This design was run with modified .lib files in place of the original ASAP7 PDK's. Gate delays, capacitances and power were changed (see the excerpt below), so these are not the results of the original ASAP7. The PDK's .lef, .gds and wire RC files are unchanged.

### src/rtl/instr_encoder_if.sv
// Request/result handshake bundle for the LEGv8 instruction encoder.
// Master issues mnemonic requests and consumes words; slave is the encoder.
interface instr_encoder_if;
  logic        in_valid;
  logic        in_ready;
  logic [2:0]  op_sel;
  logic [4:0]  rd;
  logic [4:0]  rn;
  logic [4:0]  rm;
  logic [18:0] imm;
  logic        out_valid;
  logic        out_ready;
  logic [31:0] instr;
  logic        out_err;

  modport master (
    output in_valid, op_sel, rd, rn, rm, imm, out_ready,
    input  in_ready, out_valid, instr, out_err
  );

  modport slave (
    input  in_valid, op_sel, rd, rn, rm, imm, out_ready,
    output in_ready, out_valid, instr, out_err
  );
endinterface

### src/rtl/instr_encoder.sv
// LEGv8 R/D/CB instruction encoder with a 2-entry output FIFO.
// Illegal requests yield instr=0 with out_err set.
module instr_encoder #(
  parameter int DEPTH = 2,
  parameter int CNT_W = 16
) (
  input  logic             clk,
  input  logic             reset,
  instr_encoder_if.slave   bus,
  output logic [CNT_W-1:0] issued_cnt
);

  localparam logic [10:0] OPC_LDUR = 11'b11111000010;
  localparam logic [10:0] OPC_STUR = 11'b11111000000;
  localparam logic [10:0] OPC_ADD  = 11'b10001011000;
  localparam logic [10:0] OPC_SUB  = 11'b11001011000;
  localparam logic [10:0] OPC_AND  = 11'b10001010000;
  localparam logic [10:0] OPC_ORR  = 11'b10101010000;
  localparam logic [7:0]  OPC_CBZ  = 8'b10110100;

  logic is_ld, is_st, is_cb;
  logic is_add, is_sub, is_and, is_orr;
  logic d_ok;
  logic [10:0] r_opc;
  logic [31:0] enc_word;
  logic        enc_err;

  assign is_ld  = bus.op_sel == 3'd0;
  assign is_st  = bus.op_sel == 3'd1;
  assign is_cb  = bus.op_sel == 3'd2;
  assign is_add = bus.op_sel == 3'd3;
  assign is_sub = bus.op_sel == 3'd4;
  assign is_and = bus.op_sel == 3'd5;
  assign is_orr = bus.op_sel == 3'd6;

  // DT_address is 9 bits signed: upper imm bits must be pure sign extension
  assign d_ok = (&bus.imm[18:8]) | ~(|bus.imm[18:8]);

  always_comb begin
    r_opc    = OPC_ADD;
    enc_word = 32'h0;
    enc_err  = 1'b0;
    unique case (1'b1)
      is_ld, is_st: begin
        enc_err = !d_ok;
        if (d_ok)
          enc_word = {is_ld ? OPC_LDUR : OPC_STUR,
                      bus.imm[8:0], 2'b00, bus.rn, bus.rd};
      end
      is_cb: enc_word = {OPC_CBZ, bus.imm, bus.rd};
      is_add, is_sub, is_and, is_orr: begin
        unique case (1'b1)
          is_sub:  r_opc = OPC_SUB;
          is_and:  r_opc = OPC_AND;
          is_orr:  r_opc = OPC_ORR;
          default: r_opc = OPC_ADD;
        endcase
        enc_word = {r_opc, bus.rm, 6'b0, bus.rn, bus.rd};
      end
      default: enc_err = 1'b1;
    endcase
  end

  logic [1:0][32:0] mem_q, mem_d;
  logic             wr_ptr_q, wr_ptr_d;
  logic             rd_ptr_q, rd_ptr_d;
  logic [1:0]       count_q, count_d;
  logic [CNT_W-1:0] cnt_q, cnt_d;
  logic             push, pop;

  assign bus.in_ready  = count_q < 2'(DEPTH);
  assign bus.out_valid = count_q != 2'd0;
  assign push = bus.in_valid & bus.in_ready;
  assign pop  = bus.out_valid & bus.out_ready;
  assign {bus.out_err, bus.instr} =
    bus.out_valid ? mem_q[rd_ptr_q] : 33'h0;
  assign issued_cnt = cnt_q;

  always_comb begin
    mem_d    = mem_q;
    wr_ptr_d = wr_ptr_q;
    rd_ptr_d = rd_ptr_q;
    count_d  = count_q;
    cnt_d    = cnt_q;
    if (push) begin
      mem_d[wr_ptr_q] = {enc_err, enc_word};
      wr_ptr_d = ~wr_ptr_q;
    end
    if (pop) begin
      rd_ptr_d = ~rd_ptr_q;
      cnt_d    = cnt_q + 1'b1;
    end
    case ({push, pop})
      2'b10:   count_d = count_q + 2'd1;
      2'b01:   count_d = count_q - 2'd1;
      default: count_d = count_q;
    endcase
  end

  always_ff @(posedge clk) begin
    if (reset) begin
      mem_q    <= '0;
      wr_ptr_q <= 1'b0;
      rd_ptr_q <= 1'b0;
      count_q  <= 2'd0;
      cnt_q    <= '0;
    end else begin
      mem_q    <= mem_d;
      wr_ptr_q <= wr_ptr_d;
      rd_ptr_q <= rd_ptr_d;
      count_q  <= count_d;
      cnt_q    <= cnt_d;
    end
  end

endmodule
### src/flat_wrapper.sv
// flat-port wrapper written by rule: the top's interface ports become plain ports
module instr_encoder_flat 
#(
  parameter int DEPTH = 2,
  parameter int CNT_W = 16
)
  (clk, reset, issued_cnt, bus_in_valid, bus_op_sel, bus_rd, bus_rn, bus_rm, bus_imm, bus_out_ready, bus_in_ready, bus_out_valid, bus_instr, bus_out_err);
  instr_encoder_if bus_i ();
  input  logic clk;
  input  logic reset;
  output logic [CNT_W-1:0] issued_cnt;
  input wire logic [$bits(bus_i.in_valid)-1:0] bus_in_valid;
  input wire logic [$bits(bus_i.op_sel)-1:0] bus_op_sel;
  input wire logic [$bits(bus_i.rd)-1:0] bus_rd;
  input wire logic [$bits(bus_i.rn)-1:0] bus_rn;
  input wire logic [$bits(bus_i.rm)-1:0] bus_rm;
  input wire logic [$bits(bus_i.imm)-1:0] bus_imm;
  input wire logic [$bits(bus_i.out_ready)-1:0] bus_out_ready;
  output wire logic [$bits(bus_i.in_ready)-1:0] bus_in_ready;
  output wire logic [$bits(bus_i.out_valid)-1:0] bus_out_valid;
  output wire logic [$bits(bus_i.instr)-1:0] bus_instr;
  output wire logic [$bits(bus_i.out_err)-1:0] bus_out_err;
  assign bus_i.in_valid = bus_in_valid;
  assign bus_i.op_sel = bus_op_sel;
  assign bus_i.rd = bus_rd;
  assign bus_i.rn = bus_rn;
  assign bus_i.rm = bus_rm;
  assign bus_i.imm = bus_imm;
  assign bus_i.out_ready = bus_out_ready;
  assign bus_in_ready = bus_i.in_ready;
  assign bus_out_valid = bus_i.out_valid;
  assign bus_instr = bus_i.instr;
  assign bus_out_err = bus_i.out_err;
  instr_encoder #(.DEPTH(DEPTH), .CNT_W(CNT_W)) u_core (.clk(clk), .reset(reset), .bus(bus_i), .issued_cnt(issued_cnt));
endmodule
### config.mk
export PLATFORM = asap7
export DESIGN_NAME = instr_encoder_flat
export DESIGN_NICKNAME = d
export VERILOG_FILES = /design/src/rtl/instr_encoder_if.sv /design/src/rtl/instr_encoder.sv /design/src/flat_wrapper.sv
export SDC_FILE = /design/constraint.sdc
export NUM_CORES = 1
export LEC_CHECK = 0
export BUFFER_PORTS_ARGS = -buffer_cell BUFx3_ASAP7_75t_R
export CAP_MARGIN = 20
export CORE_ASPECT_RATIO = 1.1
export CORE_MARGIN = 1
export CORE_UTILIZATION = 55
export CORNER = TC
export DETAILED_ROUTE_END_ITERATION = 16
export HOLD_SLACK_MARGIN = 6.0
export PLACE_DENSITY = 0.79
export SLEW_MARGIN = 10
export SYNTH_ARGS = -nofsm -noshare
export SYNTH_HDL_FRONTEND = slang
export SYNTH_SLANG_ARGS = --single-unit
export TC_NLDM_LIB_FILES = /design/modified/asap7sc7p5t_AO_RVT_TT_nldm_211120.lib /design/modified/asap7sc7p5t_INVBUF_RVT_TT_nldm_220122.lib /design/modified/asap7sc7p5t_OA_RVT_TT_nldm_211120.lib /design/modified/asap7sc7p5t_SIMPLE_RVT_TT_nldm_211120.lib /design/modified/asap7sc7p5t_SEQ_RVT_TT_nldm_220123.lib
### constraint.sdc
# times in ps, capacitances in fF
create_clock -name clk -period 350 [get_ports clk]
set_clock_uncertainty 5 [all_clocks]
set_input_delay 70 -clock clk [delete_from_list [all_inputs] [get_ports clk]]
set_output_delay 70 -clock clk [all_outputs]
set_load 2 [all_outputs]
### asap7_excerpts/config.mk
# From asap7/config.mk (excerpt)
# A value set with ?= is a default, which the design's own settings replace.
export DONT_USE_CELLS          = *x1p*_ASAP7* *xp*_ASAP7*
export DONT_USE_CELLS          += SDF* ICG*
export IO_PLACER_H             ?= M4
export IO_PLACER_V             ?= M5
export PLACE_DENSITY ?= 0.60
export MIN_ROUTING_LAYER       ?= M2
export MIN_CLK_ROUTING_LAYER   ?= M4
export MAX_ROUTING_LAYER       ?= M7
### asap7_excerpts/tech.lef
# From asap7/lef/asap7_tech_1x_201209.lef (excerpt)
LAYER M1
  TYPE ROUTING ;
  DIRECTION VERTICAL ;
  PITCH 0.036 ;
  WIDTH 0.018 ;
END M1
LAYER M2
  TYPE ROUTING ;
  DIRECTION HORIZONTAL ;
  WIDTH 0.018 ;
  PITCH 0.045 0.036 ;
END M2
LAYER M3
  TYPE ROUTING ;
  DIRECTION VERTICAL ;
  PITCH 0.036 ;
  WIDTH 0.018 ;
END M3
LAYER M4
  TYPE ROUTING ;
  DIRECTION HORIZONTAL ;
  PITCH 0.048 ;
  WIDTH 0.024 ;
END M4
LAYER M5
  TYPE ROUTING ;
  DIRECTION VERTICAL ;
  PITCH 0.048 ;
  WIDTH 0.024 ;
END M5
LAYER M6
  TYPE ROUTING ;
  DIRECTION HORIZONTAL ;
  PITCH 0.064 ;
  WIDTH 0.032 ;
END M6
LAYER M7
  TYPE ROUTING ;
  DIRECTION VERTICAL ;
  PITCH 0.064 ;
  WIDTH 0.032 ;
  TYPE ROUTING ;
  DIRECTION VERTICAL ;
END M7
# From asap7/lef/asap7sc7p5t_28_R_1x_220121a.lef (excerpt)
SITE asap7sc7p5t
  CLASS CORE ;
  SIZE 0.054 BY 0.270 ;
END asap7sc7p5t
### asap7_excerpts/setRC.tcl
# From asap7/setRC.tcl (excerpt)
# Resistance in kohm and capacitance in fF, per um of wire. Final timing uses extracted values instead.
set_layer_rc -layer M2 -resistance 4.62311E-02 -capacitance 1.84542E-01
set_layer_rc -layer M3 -resistance 3.63251E-02 -capacitance 1.53955E-01
set_layer_rc -layer M4 -resistance 2.03083E-02 -capacitance 1.89434E-01
set_layer_rc -layer M5 -resistance 1.93005E-02 -capacitance 1.71593E-01
set_layer_rc -layer M6 -resistance 1.18619E-02 -capacitance 1.76146E-01
set_layer_rc -layer M7 -resistance 1.25311E-02 -capacitance 1.47030E-01
set_wire_rc -signal -resistance 3.23151E-02 -capacitance 1.73323E-01
set_wire_rc -clock -resistance 5.13971E-02 -capacitance 1.44549E-01
### asap7_excerpts/modified/cells.lib
/* modified .lib: these are not the original PDK's values */
/* An excerpt, not the whole library; the values are the modified ones that the flow read. It holds,
   for a selection of cell families, the type with the most instances after synthesis of the first
   run. It also covers part of the worst setup path after synthesis of the first run. Some of that
   path's arcs have their delay table, with only the index points near the path's slews and loads.
   Of an arc's conditions, only those that set its delay on the path are kept. The other tables are
   samples, cut to their first index points. Units and nominal conditions, the same in each file,
   are given once. Everything else is left out. */
/* /design/modified/asap7sc7p5t_AO_RVT_TT_nldm_211120.lib (modified) */
library (asap7sc7p5t_AO_RVT_TT_nldm_211120) {
  delay_model : table_lookup;
  capacitive_load_unit (1,ff);
  leakage_power_unit : "1pW";
  time_unit : "1ps";
  voltage_unit : "1V";
  input_threshold_pct_fall : 50;
  input_threshold_pct_rise : 50;
  nom_voltage : 0.7;
  output_threshold_pct_fall : 50;
  output_threshold_pct_rise : 50;
  slew_lower_threshold_pct_fall : 10;
  slew_lower_threshold_pct_rise : 10;
  slew_upper_threshold_pct_fall : 90;
  slew_upper_threshold_pct_rise : 90;
  lu_table_template (delay_template_7x7_x1) {
    variable_1 : input_net_transition;
    variable_2 : total_output_net_capacitance;
  }
  cell (AO21x1_ASAP7_75t_R) {
    area : 0.08748;
    leakage_power () {
      value : 214.759;
    }
    pin (Y) {
      direction : output;
      function : "(A1 * A2) + (B)";
      timing () {
        related_pin : "B";
        timing_sense : positive_unate;
        timing_type : combinational;
        when : "(!A1 * A2)";
        cell_rise (delay_template_7x7_x1) {
          index_1 ("10, 20");
          index_2 ("0.72, 1.44, 2.88");
          values ( \
            "23.1168, 27.7219, 36.4418", \
            "27.5397, 32.1588, 40.8965" \
          );
        }
      }
    }
    pin (A1) {
      direction : input;
      capacitance : 0.372537;
    }
    pin (A2) {
      direction : input;
      capacitance : 0.381913;
    }
    pin (B) {
      direction : input;
      capacitance : 0.382394;
    }
  }
}
/* /design/modified/asap7sc7p5t_INVBUF_RVT_TT_nldm_220122.lib (modified) */
library (asap7sc7p5t_INVBUF_RVT_TT_nldm_211120) {
  lu_table_template (delay_template_7x7_x1) {
    variable_1 : input_net_transition;
    variable_2 : total_output_net_capacitance;
  }
  power_lut_template (power_template_7x7_x1) {
    variable_1 : input_transition_time;
    variable_2 : total_output_net_capacitance;
  }
  cell (BUFx2_ASAP7_75t_R) {
    area : 0.0729;
    leakage_power () {
      value : 193.725;
    }
    pin (Y) {
      direction : output;
      function : "A";
      timing () {
        related_pin : "A";
        timing_sense : positive_unate;
        timing_type : combinational;
        cell_rise (delay_template_7x7_x1) {
          index_1 ("5, 10, 20");
          index_2 ("1.44, 2.88, 5.76");
          values ( \
            "17.8247, 21.3145, 27.6032", \
            "19.6957, 23.1122, 29.5161", \
            "23.096, 26.5356, 32.7965" \
          );
        }
      }
      internal_power () {
        related_pin : "A";
        rise_power (power_template_7x7_x1) {
          index_1 ("5, 10");
          index_2 ("1.44, 2.88, 5.76");
          values ( \
            "0.297186, 0.311398, 0.324231", \
            "0.290953, 0.303985, 0.318518" \
          );
        }
      }
    }
    pin (A) {
      direction : input;
      capacitance : 0.55565;
    }
  }
  cell (BUFx3_ASAP7_75t_R) {
    area : 0.08748;
    pin (Y) {
      direction : output;
      function : "A";
      timing () {
        related_pin : "A";
        timing_sense : positive_unate;
        timing_type : combinational;
        cell_rise (delay_template_7x7_x1) {
          index_1 ("5, 10, 20, 40");
          index_2 ("1.44, 2.88, 5.76");
          values ( \
            "15.9493, 18.4527, 22.8429", \
            "17.7923, 20.2832, 24.6707", \
            "21.2153, 23.6814, 28.0394", \
            "26.6522, 29.1918, 33.6227" \
          );
        }
      }
    }
    pin (A) {
      direction : input;
      capacitance : 0.654774;
    }
  }
  cell (INVx1_ASAP7_75t_R) {
    area : 0.04374;
    leakage_power () {
      value : 53.2052;
    }
    pin (Y) {
      direction : output;
      function : "!A";
      timing () {
        related_pin : "A";
        timing_sense : negative_unate;
        timing_type : combinational;
        cell_rise (delay_template_7x7_x1) {
          index_1 ("5, 10, 20");
          index_2 ("2.88, 5.76");
          values ( \
            "17.6003, 30.4824", \
            "19.5636, 32.4739", \
            "23.916, 36.677" \
          );
        }
      }
    }
    pin (A) {
      direction : input;
      capacitance : 0.526939;
    }
  }
}
/* /design/modified/asap7sc7p5t_OA_RVT_TT_nldm_211120.lib (modified) */
library (asap7sc7p5t_OA_RVT_TT_nldm_211120) {
  lu_table_template (delay_template_7x7_x1) {
    variable_1 : input_net_transition;
    variable_2 : total_output_net_capacitance;
  }
  power_lut_template (power_template_7x7_x1) {
    variable_1 : input_transition_time;
    variable_2 : total_output_net_capacitance;
  }
  cell (OA211x2_ASAP7_75t_R) {
    area : 0.11664;
    leakage_power () {
      value : 180.628;
    }
    pin (Y) {
      direction : output;
      function : "(A1 * B * C) + (A2 * B * C)";
      timing () {
        related_pin : "A1";
        timing_sense : positive_unate;
        timing_type : combinational;
        cell_rise (delay_template_7x7_x1) {
          index_1 ("5, 10, 20");
          index_2 ("1.44, 2.88");
          values ( \
            "22.4023, 25.9675", \
            "23.6022, 27.1719", \
            "26.2378, 29.7946" \
          );
        }
      }
      internal_power () {
        related_pin : "C";
        when : "(!A1 * A2 * B)";
        rise_power (power_template_7x7_x1) {
          index_1 ("5, 10");
          index_2 ("1.44, 2.88, 5.76");
          values ( \
            "0.226239, 0.233671, 0.243165", \
            "0.22387, 0.231468, 0.241615" \
          );
        }
      }
    }
    pin (A1) {
      direction : input;
      capacitance : 0.327022;
    }
    pin (A2) {
      direction : input;
      capacitance : 0.346328;
    }
    pin (B) {
      direction : input;
      capacitance : 0.263854;
    }
    pin (C) {
      direction : input;
      capacitance : 0.270984;
    }
  }
}
/* /design/modified/asap7sc7p5t_SIMPLE_RVT_TT_nldm_211120.lib (modified) */
library (asap7sc7p5t_SIMPLE_RVT_TT_nldm_211120) {
  lu_table_template (delay_template_7x7_x1) {
    variable_1 : input_net_transition;
    variable_2 : total_output_net_capacitance;
  }
  cell (AND2x2_ASAP7_75t_R) {
    area : 0.08748;
    pin (Y) {
      direction : output;
      function : "(A * B)";
      timing () {
        related_pin : "A";
        timing_sense : positive_unate;
        timing_type : combinational;
        cell_fall (delay_template_7x7_x1) {
          index_1 ("20, 40, 80, 160");
          index_2 ("1.44, 2.88");
          values ( \
            "20.5899, 23.1105", \
            "25.9688, 28.562", \
            "34.0278, 36.8123", \
            "45.3798, 48.4618" \
          );
        }
      }
    }
    pin (A) {
      direction : input;
      capacitance : 0.439827;
    }
    pin (B) {
      direction : input;
      capacitance : 0.478953;
    }
  }
  cell (AND3x1_ASAP7_75t_R) {
    area : 0.08748;
    leakage_power () {
      value : 144.087;
    }
    pin (Y) {
      direction : output;
      function : "(A * B * C)";
    }
    pin (A) {
      direction : input;
      capacitance : 0.536677;
    }
    pin (B) {
      direction : input;
      capacitance : 0.503244;
    }
    pin (C) {
      direction : input;
      capacitance : 0.502584;
    }
  }
  cell (AND5x1_ASAP7_75t_R) {
    area : 0.11664;
    pin (Y) {
      direction : output;
      function : "(A * B * C * D * E)";
      timing () {
        related_pin : "D";
        timing_sense : positive_unate;
        timing_type : combinational;
        cell_rise (delay_template_7x7_x1) {
          index_1 ("20, 40, 80");
          index_2 ("5.76, 11.52, 23.04");
          values ( \
            "51.0646, 70.133, 107.114", \
            "53.5572, 72.6232, 109.614", \
            "57.5813, 76.7631, 113.774" \
          );
        }
      }
    }
    pin (A) {
      direction : input;
      capacitance : 0.469063;
    }
    pin (B) {
      direction : input;
      capacitance : 0.425572;
    }
    pin (C) {
      direction : input;
      capacitance : 0.424728;
    }
    pin (D) {
      direction : input;
      capacitance : 0.426037;
    }
    pin (E) {
      direction : input;
      capacitance : 0.459572;
    }
  }
  cell (NAND2x1_ASAP7_75t_R) {
    area : 0.08748;
    leakage_power () {
      value : 131.379;
    }
    pin (Y) {
      direction : output;
      function : "(!A) + (!B)";
      timing () {
        related_pin : "A";
        timing_sense : negative_unate;
        timing_type : combinational;
        cell_rise (delay_template_7x7_x1) {
          index_1 ("5, 10, 20");
          index_2 ("0.72, 1.44");
          values ( \
            "9.23562, 11.8738", \
            "10.7623, 13.4871", \
            "14.0181, 16.6915" \
          );
        }
      }
    }
    pin (A) {
      direction : input;
      capacitance : 0.861459;
    }
    pin (B) {
      direction : input;
      capacitance : 0.861588;
    }
  }
  cell (NOR2x1_ASAP7_75t_R) {
    area : 0.08748;
    leakage_power () {
      value : 126.377;
    }
    pin (Y) {
      direction : output;
      function : "(!A * !B)";
      timing () {
        related_pin : "A";
        timing_sense : negative_unate;
        timing_type : combinational;
        cell_rise (delay_template_7x7_x1) {
          index_1 ("5, 10");
          index_2 ("0.72, 1.44");
          values ( \
            "10.6356, 13.8507", \
            "12.3586, 15.5991" \
          );
        }
      }
    }
    pin (A) {
      direction : input;
      capacitance : 0.831129;
    }
    pin (B) {
      direction : input;
      capacitance : 0.844259;
    }
  }
  cell (OR3x1_ASAP7_75t_R) {
    area : 0.08748;
    leakage_power () {
      value : 125.459;
    }
    pin (Y) {
      direction : output;
      function : "(A) + (B) + (C)";
      timing () {
        related_pin : "A";
        timing_sense : positive_unate;
        timing_type : combinational;
        cell_rise (delay_template_7x7_x1) {
          index_1 ("5, 10, 20");
          index_2 ("0.72, 1.44, 2.88");
          values ( \
            "15.1674, 18.6561, 25.286", \
            "17.0777, 20.5598, 27.2002", \
            "20.3552, 23.8457, 30.4934" \
          );
        }
      }
    }
    pin (A) {
      direction : input;
      capacitance : 0.467292;
    }
    pin (B) {
      direction : input;
      capacitance : 0.436919;
    }
    pin (C) {
      direction : input;
      capacitance : 0.437145;
    }
  }
  cell (XNOR2x2_ASAP7_75t_R) {
    area : 0.16038;
    leakage_power () {
      value : 454.151;
    }
    pin (Y) {
      direction : output;
      function : "(A * B) + (!A * !B)";
      timing () {
        related_pin : "A";
        timing_sense : positive_unate;
        timing_type : combinational;
        when : "B";
        cell_rise (delay_template_7x7_x1) {
          index_1 ("5, 10, 20");
          index_2 ("1.44, 2.88");
          values ( \
            "25.4723, 29.7711", \
            "26.8153, 31.1136", \
            "29.4304, 33.7144" \
          );
        }
      }
    }
    pin (A) {
      direction : input;
      capacitance : 0.84621;
    }
    pin (B) {
      direction : input;
      capacitance : 0.818103;
    }
  }
}
/* /design/modified/asap7sc7p5t_SEQ_RVT_TT_nldm_220123.lib (modified) */
library (asap7sc7p5t_SEQ_RVT_TT_nldm_220123) {
  lu_table_template (delay_template_7x7) {
    variable_1 : input_net_transition;
    variable_2 : total_output_net_capacitance;
  }
  power_lut_template (passive_power_template_7x1) {
    variable_1 : input_transition_time;
  }
  cell (DFFHQNx1_ASAP7_75t_R) {
    area : 0.2916;
    leakage_power () {
      value : 383.661;
    }
    pin (QN) {
      direction : output;
      function : "IQN";
      timing () {
        related_pin : "CLK";
        timing_sense : non_unate;
        timing_type : rising_edge;
        cell_fall (delay_template_7x7) {
          index_1 ("5, 10");
          index_2 ("2.88, 5.76, 11.52");
          values ( \
            "68.3761, 82.7906, 106.723", \
            "70.3924, 84.8074, 108.734" \
          );
        }
      }
    }
    pin (CLK) {
      direction : input;
      capacitance : 0.337063;
      internal_power () {
        when : "(!D * !QN)";
        fall_power (passive_power_template_7x1) {
          index_1 ("5, 10, 20");
          values ( \
            "1.01569, 1.00962, 0.999176" \
          );
        }
      }
    }
    pin (D) {
      direction : input;
      capacitance : 0.396764;
    }
    ff (IQN,IQNN) {
      clocked_on : "CLK";
      next_state : "!D";
    }
  }
}
The following results are with the modified .lib, not the original.
=== Yosys cells after proc, flatten, opt, wreduce, memory -nomap -nowiden ===
Index checks and enable logic that the tools add are counted.

* Register bits: 86
* Input port bits: 41
* Output and inout bits: 51
* Logic and storage cells: 49

* Add/sub/neg operators: 3
* Order comparisons: 4
* Equal/unequal tests: 8
* Multiplexer cells: 12
* Bitwise gates (word level): 6
* Reduce and logical (&&, ||, !) cells: 10

{| class="wikitable"
|+ Operator list
! kind !! count
|-
| 2-to-1 mux 33 bit || 4
|-
| one-hot mux 32 bit (3 select lines) || 1
|-
| bitwise mux 66 bit || 1
|-
| demux 33 bit (select 1 bit) || 1
|-
| 2-to-1 mux 32 bit || 1
|-
| one-hot mux 10 bit (3 select lines) || 1
|-
| adder 16 x 1 -> 16 bit (second input constant) || 1
|-
| AND reduction 11 bit || 1
|-
| OR reduction 11 bit || 1
|-
| equality test 3 bit (second input constant) || 3
|-
| equality test 3 x 2 -> 1 bit (second input constant) || 2
|-
| OR reduction 5 bit || 1
|-
| less-than comparator 1 x 2 -> 1 bit (second input constant) || 2
|-
| one-hot mux 2 bit (2 select lines) || 1
|-
| nonzero test 2 bit || 2
|-
| OR reduction 4 bit || 1
|-
| equality test 3 x 1 -> 1 bit (second input constant) || 1
|-
| logical NOT 3 bit || 1
|-
| inverter 1 bit || 3
|-
| adder 2 x 1 -> 2 bit (second input constant) || 1
|-
| AND 1 bit || 2
|-
| equality test 2 x 1 -> 1 bit (second input constant) || 1
|-
| equality test 2 bit (second input constant) || 1
|-
| less-than comparator 2 bit (second input constant) || 1
|-
| other kinds (8) || 8
|}

=== Longest topological paths before layout ===
Gate-level depths: netlist of the first run.

* Depth after elaboration: 6
* Gate-level depth with buffers: 7
* Depth with buffers taken out: 5

=== Least setup slack after synthesis of the first run ===
Ideal clock, no wire load.

* Path type: flip-flop to flip-flop
* From: register u_core.count_q[1]
* To: register u_core.cnt_q[9], in the netlist u_core.issued_cnt[9]
* Library setup time: 16.5 ps
* Arrival: 270.2 ps
* Required time: 328.5 ps
* Path slack: 58.3 ps
* Cell stages (with the launch flop): 8
* Path buffers: 2
* Period minus slack after synthesis: 291.7 ps
* Cell sequence: DFFHQNx1 -> AND2x2 -> INVx1 -> AND5x1 -> BUFx3 -> AND5x1 -> AO21x1 -> BUFx2

* Word-level cells in the longest chain between the ends: 2

{| class="wikitable"
|+ Ends and longest elaborated chain
! item !! RTL line !! source
|-
| from (decl) || instr_encoder.sv:67 || <nowiki>logic [1:0] count_q, count_d;</nowiki>
|-
| from (signal assigned) || instr_encoder.sv:111 || <nowiki>count_q <= count_d;</nowiki>
|-
| nonzero test 2 bit || instr_encoder.sv:72 || <nowiki>assign bus.out_valid = count_q != 2'd0;</nowiki>
|-
| AND 1 bit || instr_encoder.sv:74 || <nowiki>assign pop = bus.out_valid & bus.out_ready;</nowiki>
|-
| to (signal assigned) || instr_encoder.sv:112 || <nowiki>cnt_q <= cnt_d;</nowiki>
|-
| to (decl) || instr_encoder.sv:68 || <nowiki>logic [CNT_W-1:0] cnt_q, cnt_d;</nowiki>
|}

Every way passes these cells.
A chain may end at the register's enable or synchronous reset.

=== Final worst setup path of the first run ===
* From: register u_core.rd_ptr_q
* To: output bus_instr[24]

* Word-level cells in the longest chain between the ends: 3

{| class="wikitable"
|+ Ends and longest elaborated chain
! item !! RTL line !! source
|-
| from (decl) || instr_encoder.sv:66 || <nowiki>logic rd_ptr_q, rd_ptr_d;</nowiki>
|-
| from (signal assigned) || instr_encoder.sv:110 || <nowiki>rd_ptr_q <= rd_ptr_d;</nowiki>
|-
| 2-to-1 mux 33 bit (not written as such) (2 in series) || instr_encoder.sv:76 || <nowiki>bus.out_valid ? mem_q[rd_ptr_q] : 33'h0;</nowiki>
|-
| 2-to-1 mux 33 bit || instr_encoder.sv:76 ||
|-
| to (decl) || flat_wrapper.sv:21 || <nowiki>output wire logic [$bits(bus_i.instr)-1:0] bus_instr;</nowiki>
|}

Every way passes these cells. The select of a mux whose other input is x is not followed.

=== Use of the excerpt's cells after synthesis of the first run ===
{| class="wikitable"
|+ Cells by type
! library cell !! count !! area of all instances (µm²)
|-
| BUFx2 || 120 || 8.748
|-
| DFFHQNx1 || 86 || 25.078
|-
| INVx1 || 66 || 2.887
|-
| OA211x2 || 64 || 7.465
|-
| NAND2x1 || 60 || 5.249
|-
| AO21x1 || 26 || 2.274
|-
| AND3x1 || 20 || 1.750
|-
| AND2x2 || 17 || 1.487
|-
| OR3x1 || 13 || 1.137
|-
| NOR2x1 || 12 || 1.050
|-
| BUFx3 || 8 || 0.700
|-
| AND5x1 || 5 || 0.583
|-
| XNOR2x2 || 2 || 0.321
|-
| other types (23) || 107 || 13.909
|-
| all cells || 606 || 72.638
|}

=== Cell delays on the worst setup path before layout of the first run ===
Ideal clock, no wire load.

* Path type: flip-flop to flip-flop
* Clock arrival at the launching flip-flop: 0.0 ps

{| class="wikitable"
|+ Arcs
! library cell !! pins !! edge in and out !! input transition (ps) !! fanout !! load (fF) !! cell delay (ps) !! arrival at the output (ps)
|-
| DFFHQNx1 || CLK->QN || rise->fall || 0.0 || 7 || 4.89 || 76.4 || 76.4
|-
| AND2x2 || A->Y || fall->fall || 55.2 || 4 || 1.81 || 29.7 || 106.1
|-
| INVx1 || A->Y || fall->rise || 10.3 || 9 || 4.01 || 24.7 || 130.9
|-
| AND5x1 || D->Y || rise->rise || 42.2 || 2 || 1.08 || 38.3 || 169.1
|-
| BUFx3 || A->Y || rise->rise || 16.2 || 10 || 5.37 || 26.2 || 195.3
|-
| AND5x1 || D->Y || rise->rise || 20.8 || 1 || 0.38 || 33.3 || 228.7
|-
| AO21x1 || B->Y || rise->rise || 11.6 || 1 || 0.56 || 22.8 || 251.5
|-
| BUFx2 || A->Y || rise->rise || 14.5 || 1 || 0.40 || 18.7 || 270.2
|}

* Arrival: 270.2 ps
* Required time: 328.5 ps
* Path slack: 58.3 ps

The following results are with the modified .lib, not the original.
==> results of run 1 <==
-- per-stage QoR --
step                      area (um2)  cells  total power [mW]
final                           76.6    685             0.913
after detailed placement        74.6    666             0.724
after floorplan                 72.6    606             0.708
after CTS                       76.4    684             0.912
after global routing            76.6    685             0.929
after global placement          74.6    666             0.722
-- synthesized netlist by cell type, types with 2 or more instances --
master,n
AND2x2,17
OAI21x1,4
BUFx3,8
AO22x1,6
AO221x1,5
AO31x2,2
DFFHQNx1,86
AND4x1,4
OR5x1,2
OR3x1,13
OR4x1,8
AND3x1,20
BUFx2,120
AO21x1,26
AO211x2,4
AO32x1,24
OR2x2,2
NOR2x1,12
OA31x2,5
AOI21x1,6
XNOR2x2,2
OA21x2,24
XOR2x2,2
OA211x2,64
AND5x1,5
NAND2x1,60
INVx1,66
-- flip-flops by register name, indices dropped and copies added, names as in the netlist --
register / flops
u_core.issued_cnt: 16
u_core.count_q: 2
u_core.rd_ptr_q: 1
u_core.mem_q: 66
u_core.wr_ptr_q: 1
-- layout make-up --
class	count	area share [%]
Clock buffer	12	1.77
Clock inverter	4	0.381
Inverter	66	3.79
Multi-Input combinational cell	325	45.8
Sequential cell	86	32.7
Tap cell	88	3.35
Timing Repair Buffer	104	12.2
-- kinds of logic (layout without fill, tap and decap cells) --
logic type	after synthesis	count (layout)	share of synthesized area [%]
compound gates	173	173	28.5
flops	86	86	34.5
buf+inv	195	186	17.2
simple gates	147	147	18.7
xor+xnor	5	5	1.12
-- power by group through the flow --
stage	clock, mW	sequential (mW)	combinational, mW
after floorplan	0	0.576	0.131
after global placement	0	0.577	0.145
after detailed placement	0	0.577	0.146
after CTS	0.208	0.555	0.148
after global routing	0.217	0.556	0.157
final	0.207	0.555	0.150
-- layer usage --
metal | track usage (%) | vias to the layer above | wire (um)
M1 | - | 1998 | -
M2 | 20.4 | 2710 | 486
M3 | 18.5 | 391 | 673
M4 | 3.11 | 61 | 189
M5 | 3.23 | 0 | 56
M6 | 0 | 0 | 0
M7 | 0 | - | 0
-- timing repair --
action | in CTS | in global routing
gates resized for setup | 1 | 6
endpoints found under the hold margin | 0 | 0
cloned | 0 | 1
setup endpoints to repair | 33 | 33
setup buffers | 2 | 0
-- how the worst max path moves through the flow --
stage / start / end
floorplan: u_core.count_q[1]$_SDFFE_PP0P_ / u_core.issued_cnt[9]$_SDFFE_PP0P_
global placement: bus_imm[10] / u_core.mem_q[42]$_SDFFE_PP0P_
detailed placement: reset / u_core.mem_q[46]$_SDFFE_PP0P_
CTS: u_core.count_q[0]$_SDFFE_PP0P_ / bus_out_err
global route: u_core.rd_ptr_q$_SDFFE_PP0P_ / bus_instr[12]
finish: u_core.rd_ptr_q$_SDFFE_PP0P_ / bus_instr[24]
==> summary.md, run 1 <==
| Metric | Value |
|---|---|
| Slowest stage delay, CP | 76 ps |
| Delay-heaviest family, CP | flip-flops |
| Via Count | 5160 |
| IO buf count | 91 |
| Reg2reg setup slack | 41 ps |
| DR WL/cell | 2.05 um |
| Crit. path cell count | 4 |
| Final setup violation count | 0 |
| Clock share of power | 22.7% |
| CP endpoint kind | output pin |
| Seq pwr share | 60.8% |
| Clock Latency Late Sink | 65 ps |
| Hold path depth | 2 |
| Commonest non-fill, non-tap cell in the layout | BUFx3 |
| Synthesized flop and latch total | 86 |
| Setup Slack @ Placement | 33.3 ps |
| Root Buffer | BUFx4 |
| Switching share of power | 15.8% |
| FILL cells | 674 |
| Async S/R FF share, synth | 0% |
| CTS tree | done |
| CP max stage cell | DFFHQNx2 |
| Final wirelength | 1410 um |
| Slew @ Worst Pin | 125 ps |
| Final Cycle Share | 98.9% |
| Footprint of the multi-input gates | 35.1 um2 |
| Crit-path cells | BUFx6f, NAND2x1, OA211x2, BUFx3 |
| Post-synthesis cell count | 606 |
| Clock buffer depth | 2 |
| Die Span Y | 14.1 um |
| Area delta synth->final | 5.48% |
| Synthesized net count | 647 |
| Vias in the first global route | 4744 |
| H-Tree Depth | 3 |
| First-pass GRT wire length | 2220 um |
| RSZ-0062 raised after global routing | no |
| Pleak | 107 nW |
| Largest net degree at the start of global routing | 52 |
| Final core area utilization | 59.1% |
| Vias/cell | 7.53 |
| Yosys top cell area share | 34.5% |
| Synth Flop Type | DFFHQNx1 |
| Status | finished clean |
| Post-DP HPWL | 991 um |
| Antenna cells | 0 |
| I/O Pins | 92 |
| Pwr dens | 11900 nW/um2 |
| Max IR drop VDD | 4560 uV |
| CP Class | flop to output pin |
| FF/Latch Area | 25.1 um2 |
| Worst path bufs/invs | 2 |
| Crit path max fanout | 51 |
| Final hold violation count | 0 |
| Clk slew on worst S/H paths | 25 ps |
| Crit Reg-Reg Startpoint | u_core.wr_ptr_q$_SDFFE_PP0P_ |
| Crit start category | flop |
| GRT Residual Overflow | 0 |
| Comb power frac | 16.5% |
| Reg2reg end | u_core.mem_q[47]$_SDFFE_PP0P_ |
| Tot GR Track Use | 9.28% |
| DIE AREA | 182 um2 |
| Top post-synthesis cells by area | DFFHQNx1 (35%), BUFx2 (12%), OA211x2 (10%) |
| Initial DRC count | 199 |
| Pre-antenna DRT Iters | 4 |
| Fin. max-slew vios | 0 |
| Worst endpoint required time | 275 ps |
| Row cnt | 44 |
| Post-synth cell types | 36 |
| Final TNS setup | 0 ps |
| TritonCTS buffer count | 9 |
| Fraction of layout cells with a size suffix above 1 | 41.7% |
| Nets | 633 |
| Cts hold-fix bufs | 0 |
| Area leader, netlist | DFFHQNx1 |
| Commonest non-fill, non-tap cells in the layout | BUFx3 (100), DFFHQNx1 (85), INVx1 (65) |
| Critical path data arrival time | 271 ps |
| Internal power | 0.768 mW |
| Total of max-cap violations | 0 |
| Worst reg-to-reg path cell count | 4 |
| P_sw | 0.144 mW |
| Synth Warn # | 1 |
| Worst hold path class | primary input to flop |
| Seq/Total Area, Yosys | 34.5% |
| Max frequency | 2890 MHz |
| Minimum clock period | 346 ps |
| Final worst slack | 3.91 ps |
| Post-Syn Area | 72.6 um2 |
| Clock sink count | 86 |
| Starting Density | 56.1% |
| Syn avg cell area | 0.120 um2 |
| Rel. slew slack | 60.9% |
| Routed Antenna Nets | 0 |
| Gpl congestion | 0.548 |
| Hold Path End | u_core.mem_q[41]$_SDFFE_PP0P_ |
| Die width | 13.0 um |
| Placeable Area | 130 um2 |
| Worst hold margin | 24.9 ps |
| Hold_sp | bus_rn[3] |
| DR DRC count | 0 |
(Power assumes the default switching activity.)
==> run 2, diff against run 1 <==
==> constraint.sdc (replaced) <==
# times in ps, capacitances in fF
create_clock -name clk -period 410 [get_ports clk]
set_clock_uncertainty 5 [all_clocks]
set_input_delay 82 -clock clk [delete_from_list [all_inputs] [get_ports clk]]
set_output_delay 82 -clock clk [all_outputs]
set_load 2 [all_outputs]
The following results are with the modified .lib, not the original.
==> summary.md, run 2 (synthesized netlist as in run 1, its figures left out) <==
| Metric | Value |
|---|---|
| Status | finished clean (unchanged) |
| Gpl congestion | 0.538 (was 0.548) |
| Antenna cells | 0 (unchanged) |
| Final TNS setup | 0 ps (unchanged) |
| Hold_sp | bus_rn[3] (unchanged) |
| Max frequency | 2620 MHz |
| TritonCTS buffer count | 9 (unchanged) |
| CP endpoint kind | output pin (unchanged) |
| Setup Slack @ Placement | 69.6 ps (was 33.3 ps) |
| Row cnt | 44 (unchanged) |
| Commonest non-fill, non-tap cell in the layout | BUFx3 (unchanged) |
| Placed cell count | 662 (was 666) |
| Placeable Area | 130 um2 (unchanged) |
| Nets | 626 (was 633) |
| RSZ-0062 raised after global routing | no (unchanged) |
| Area delta synth->final | 4.48% (was 5.48%) |
| DIE AREA | 182 um2 (unchanged) |
| Tot GR Track Use | 9.33% (was 9.28%) |
| Internal power | 0.653 mW (was 0.768 mW) |
| Pre-antenna DRT Iters | 4 (unchanged) |
| Crit Reg-Reg Startpoint | u_core.wr_ptr_q$_SDFFE_PP0P_ (unchanged) |
| Vias/cell | 7.63 (was 7.53) |
| Root Buffer | BUFx4 (unchanged) |
| Minimum clock period | 382 ps |
| Commonest non-fill, non-tap cells in the layout | BUFx3 (95), DFFHQNx1 (85), INVx1 (66) (was BUFx3 (100), DFFHQNx1 (85), INVx1 (65)) |
| Post-route non-filler standard cell count | 678 (was 685) |
| Worst hold path class | primary input to flop (unchanged) |
| Final worst slack | 28.0 ps (was 3.91 ps) |
| Routed Antenna Nets | 0 (unchanged) |
| Crit. Startpoint | u_core.rd_ptr_q$_SDFFE_PP0P_ (unchanged) |
| DR DRC count | 0 (unchanged) |
| Slew @ Worst Pin | 153 ps (was 125 ps) |
| First-pass GRT wire length | 2200 um (was 2220 um) |
| Vias in the first global route | 4777 (was 4744) |
| Cts hold-fix bufs | 0 (unchanged) |
| Clock Latency Late Sink | 66 ps (was 65 ps) |
| Via Count | 5173 (was 5160) |
| P_sw | 0.123 mW (was 0.144 mW) |
| Final hold violation count | 0 (unchanged) |
| FILL cells | 680 (was 674) |
| Post CTS Setup Buffer Count | 0 (was 2) |
| Clock share of power | 22.7% (about the same) |
| Crit start category | flop (unchanged) |
| Final Cycle Share | 93.2% |
| Seq pwr share | 61.2% (was 60.8%) |
| Starting Density | 56.1% (unchanged) |
| Largest net degree at the start of global routing | 57 (was 52) |
| DR WL/cell | 2.09 um (was 2.05 um) |
| Comb power frac | 16.1% (was 16.5%) |
| Number of flip-flops in the largest register | 66 (unchanged) |
| H-Tree Depth | 3 (unchanged) |
| Max IR drop VDD | 4180 uV (was 4560 uV) |
| Clock sink count | 86 (unchanged) |
| Biggest register | u_core.mem_q (unchanged) |
| Clk slew on worst S/H paths | 22 ps (was 25 ps) |
| Rel. slew slack | 52.3% (was 60.9%) |
| Crit path max fanout | 56 (was 51) |
| Clock buffer depth | 2 (unchanged) |
| Total of max-cap violations | 0 (unchanged) |
| Pleak | 104 nW (was 107 nW) |
| CTS tree | done (unchanged) |
| Fin. max-slew vios | 0 (unchanged) |
| Worst endpoint required time | 323 ps (was 275 ps) |
| Fraction of layout cells with a size suffix above 1 | 40.8% (was 41.7%) |
| Die Span Y | 14.1 um (unchanged) |
| IO buf count | 91 (unchanged) |
| Switching share of power | 15.9% (was 15.8%) |
| CP Class | flop to output pin (unchanged) |
| Pwr dens | 10200 nW/um2 (was 11900 nW/um2) |
| Final core area utilization | 58.6% (was 59.1%) |
| Die width | 13.0 um (unchanged) |
| Final wirelength | 1420 um (was 1410 um) |
| I/O Pins | 92 (unchanged) |
| GRT Residual Overflow | 0 (unchanged) |
| Critical path data arrival time | 295 ps (was 271 ps) |
| Initial DRC count | 169 (was 199) |
| Post-DP HPWL | 1010 um (was 991 um) |
| Final setup violation count | 0 (unchanged) |
[run 2: layout make-up]
| cell class | instances | area [um2] | share of cell area (%) |
|---|---|---|---|
| Tap cell | 88 | 2.57 | 3.38 |
| Multi-Input combinational cell | 325 | 35.1 | 46.2 |
| Sequential cell | 86 | 25.1 | 33.1 |
| Inverter | 66 | 2.90 | 3.82 |
| Clock inverter | 5 | 0.321 | 0.423 |
| Timing Repair Buffer | 97 | 8.60 | 11.3 |
| Clock buffer | 11 | 1.33 | 1.75 |
[run 2: stage by stage]
stage | area, um2 | hold slack [ps] | total power [mW]
detailed placement | 74.2 | 63.0 | 0.618
CTS | 75.9 | 37.2 | 0.777
global placement | 74.2 | 62.0 | 0.617
finish | 75.9 | 38.6 | 0.776
floorplan | 72.6 | 59.3 | 0.604
global route | 75.9 | 35.5 | 0.790
[run 2: power groups by stage]
stage	logic [mW]	clock network (mW)	registers [mW]
2_1_floorplan	0.112	0	0.492
3_3_place_gp	0.123	0	0.493
3_5_place_dp	0.125	0	0.494
4_1_cts	0.125	0.177	0.475
5_1_grt	0.130	0.185	0.475
6_report	0.125	0.176	0.475
[run 2: path summary, 6_finish.rpt]
kind / cells after the start / to / slack [ps]
min: 2 / u_core.mem_q[41]$_SDFFE_PP0P_ / 39
max reg2reg: 4 / u_core.mem_q[47]$_SDFFE_PP0P_ / 101
max: 4 / bus_instr[17] / 28
min reg2reg: 3 / u_core.mem_q[65]$_SDFFE_PP0P_ / 64
[run 2: per-layer routing]
metal	part of all wire [%]	wire length, um	track usage [%]	vias up
M1	-	-	-	1984
M5	3.7	52	3.39	0
M7	0	0	0	-
M3	48	685	18.4	418
M6	0	0	0	0
M4	13	191	3.00	62
M2	34	487	20.7	2709
[run 2: timing repair]
action / CTS / global route
gates resized for setup: 1 / 0
endpoints found under the hold margin: 0 / 0
setup endpoints to repair: 16 / 0
[run 2: worst max-delay path, cell delays in order (launching register included)]
cell and delay [ps]:
DFFHQNx2 99, BUFx6f 54, NAND2x1 22, OA211x2 24
BUFx3 19
==> run 3, diff against run 2 <==
--- a/config.mk
+++ b/config.mk
@@ -6,11 +6,11 @@
 export NUM_CORES = 1
 export LEC_CHECK = 0
 export BUFFER_PORTS_ARGS = -buffer_cell BUFx3_ASAP7_75t_R
-export CAP_MARGIN = 20
 export CORE_ASPECT_RATIO = 1.1
 export CORE_MARGIN = 1
 export CORE_UTILIZATION = 55
 export CORNER = TC
+export CTS_BUF_LIST = BUFx8_ASAP7_75t_R
 export DETAILED_ROUTE_END_ITERATION = 16
 export HOLD_SLACK_MARGIN = 6.0
 export PLACE_DENSITY = 0.79
The following results are with the modified .lib, not the original.
==> summary.md, run 3 (synthesized netlist as in run 1, its figures left out) <==
| Metric | Value |
|---|---|
| Status | finished clean (unchanged) |
| Final Cycle Share | 90.4% (was 93.2%) |
| Post-route non-filler standard cell count | 678 (unchanged) |
| Total of max-cap violations | 0 (unchanged) |
| Pleak | 105 nW (was 104 nW) |
| Antenna cells | 0 (unchanged) |
| First-pass GRT wire length | 2200 um (about the same) |
| Placed cell count | 662 (unchanged) |
| Final setup violation count | 0 (unchanged) |
| Final TNS setup | 0 ps (unchanged) |
| Critical path data arrival time | 284 ps (was 295 ps) |
| FILL cells | 680 (unchanged) |
| Max IR drop VDD | 4460 uV (was 4180 uV) |
| Slew @ Worst Pin | 150 ps (was 153 ps) |
| GRT Residual Overflow | 0 (unchanged) |
| DIE AREA | 182 um2 (unchanged) |
| Die Span Y | 14.1 um (unchanged) |
| Tot GR Track Use | 9.31% (was 9.33%) |
| Commonest non-fill, non-tap cells in the layout | BUFx3 (95), DFFHQNx1 (85), INVx1 (66) (unchanged) |
| Number of flip-flops in the largest register | 66 (unchanged) |
| Fraction of layout cells with a size suffix above 1 | 40.8% (unchanged) |
| Clock buffer depth | 2 (unchanged) |
| Area delta synth->final | 5.02% (was 4.48%) |
| Minimum clock period | 371 ps (was 382 ps) |
| Post-DP HPWL | 1010 um (unchanged) |
| Root Buffer | BUFx8 (was BUFx4) |
| Worst reg-to-reg path cell count | 4 (unchanged) |
| Post CTS Setup Buffer Count | 0 (unchanged) |
| Hold path depth | 2 (unchanged) |
| Cts hold-fix bufs | 0 (unchanged) |
| Commonest non-fill, non-tap cell in the layout | BUFx3 (unchanged) |
| CP Class | flop to output pin (unchanged) |
| Worst endpoint required time | 323 ps (about the same) |
| Final wirelength | 1410 um (was 1420 um) |
| Crit path max fanout | 19 (was 56) |
| I/O Pins | 92 (unchanged) |
| Worst hold path class | primary input to flop (unchanged) |
| PostCTS Resize Cnt | 0 (was 1) |
| CTS tree | done (unchanged) |
| Row cnt | 44 (unchanged) |
| Crit start category | flop (unchanged) |
| IO buf count | 91 (unchanged) |
| Max frequency | 2700 MHz (was 2620 MHz) |
| DR WL/cell | 2.08 um (was 2.09 um) |
| Largest net degree at the start of global routing | 57 (unchanged) |
| Routed Antenna Nets | 0 (unchanged) |
| Starting Density | 56.1% (unchanged) |
| Pre-antenna DRT Iters | 4 (unchanged) |
| Clock Latency Late Sink | 56 ps (was 66 ps) |
| Biggest register | u_core.mem_q (unchanged) |
| H-Tree Depth | 3 (unchanged) |
| Clk slew on worst S/H paths | 16 ps (was 22 ps) |
| Rel. slew slack | 53.2% (was 52.3%) |
| Clock sink count | 86 (unchanged) |
| Vias in the first global route | 4785 (was 4777) |
| Vias/cell | 7.66 (was 7.63) |
| Die width | 13.0 um (unchanged) |
| DR DRC count | 0 (unchanged) |
| Final hold violation count | 0 (unchanged) |
| Fin. max-slew vios | 0 (unchanged) |
| RSZ-0062 raised after global routing | no (unchanged) |
| Nets | 626 (unchanged) |
| CP endpoint kind | output pin (unchanged) |
| TritonCTS buffer count | 9 (unchanged) |
| Placeable Area | 130 um2 (unchanged) |
| Via Count | 5196 (was 5173) |
| Gpl congestion | 0.538 (unchanged) |
| Initial DRC count | 149 (was 169) |
| Pwr dens | 10600 nW/um2 (was 10200 nW/um2) |
run 3: metrics by stage:
stage / worst slack, ps / hold slack [ps] / power [mW] / utilization [%] / area, um2
4_1_cts: 10.7 / 49.5 / 0.812 / 58.9 / 76.3
5_1_grt: 29.5 / 49.6 / 0.825 / 58.9 / 76.3
6_report: 39.4 / 50.6 / 0.811 / 58.9 / 76.3
2_1_floorplan: 108 / 59.3 / 0.604 / - / 72.6
3_3_place_gp: 72.6 / 62.0 / 0.617 / 57.3 / 74.2
3_5_place_dp: 69.6 / 63.0 / 0.618 / 57.3 / 74.2
run 3: routing by layer:
metal	wire (um)	track usage, %	vias to the layer above
M1	-	-	1984
M2	486	20.7	2727
M3	681	18.5	427
M4	193	2.94	58
M5	51	3.18	0
M6	0	0	0
M7	0	0	-
run 3: worst paths after layout:
kind,slack (ps),start,end
max,39,u_core.count_q[0]$_SDFFE_PP0P_,bus_instr[0]
min,51,reset,u_core.issued_cnt[12]$_SDFFE_PP0P_
max reg2reg,104,u_core.wr_ptr_q$_SDFFE_PP0P_,u_core.mem_q[39]$_SDFFE_PP0P_
min reg2reg,64,u_core.mem_q[65]$_SDFFE_PP0P_,u_core.mem_q[65]$_SDFFE_PP0P_
run 3: cell type report:
class	instances	area [um2]	area share, %
repair buffers	97	8.60	11.3
well taps	88	2.57	3.36
inverters	66	2.90	3.80
multi-input cells	325	35.1	46.0
clock buffers	9	1.57	2.06
clock inverters	7	0.467	0.612
flip-flops and latches	86	25.1	32.9
run 3: where the power goes:
group	switching (mW)	internal, mW	total, mW	leakage, nW
combinational	0.0452	0.0794	0.125	69.8
clock	0.0728	0.134	0.207	3.53
sequential	0.00822	0.471	0.479	31.9
run 3: worst max-delay path, cell delays in order, from the launching register on:
cell	delay, ps
DFFHQNx1	79
AND2x2	28
INVx2	25
BUFx6f	35
OA211x2	34
BUFx3	21
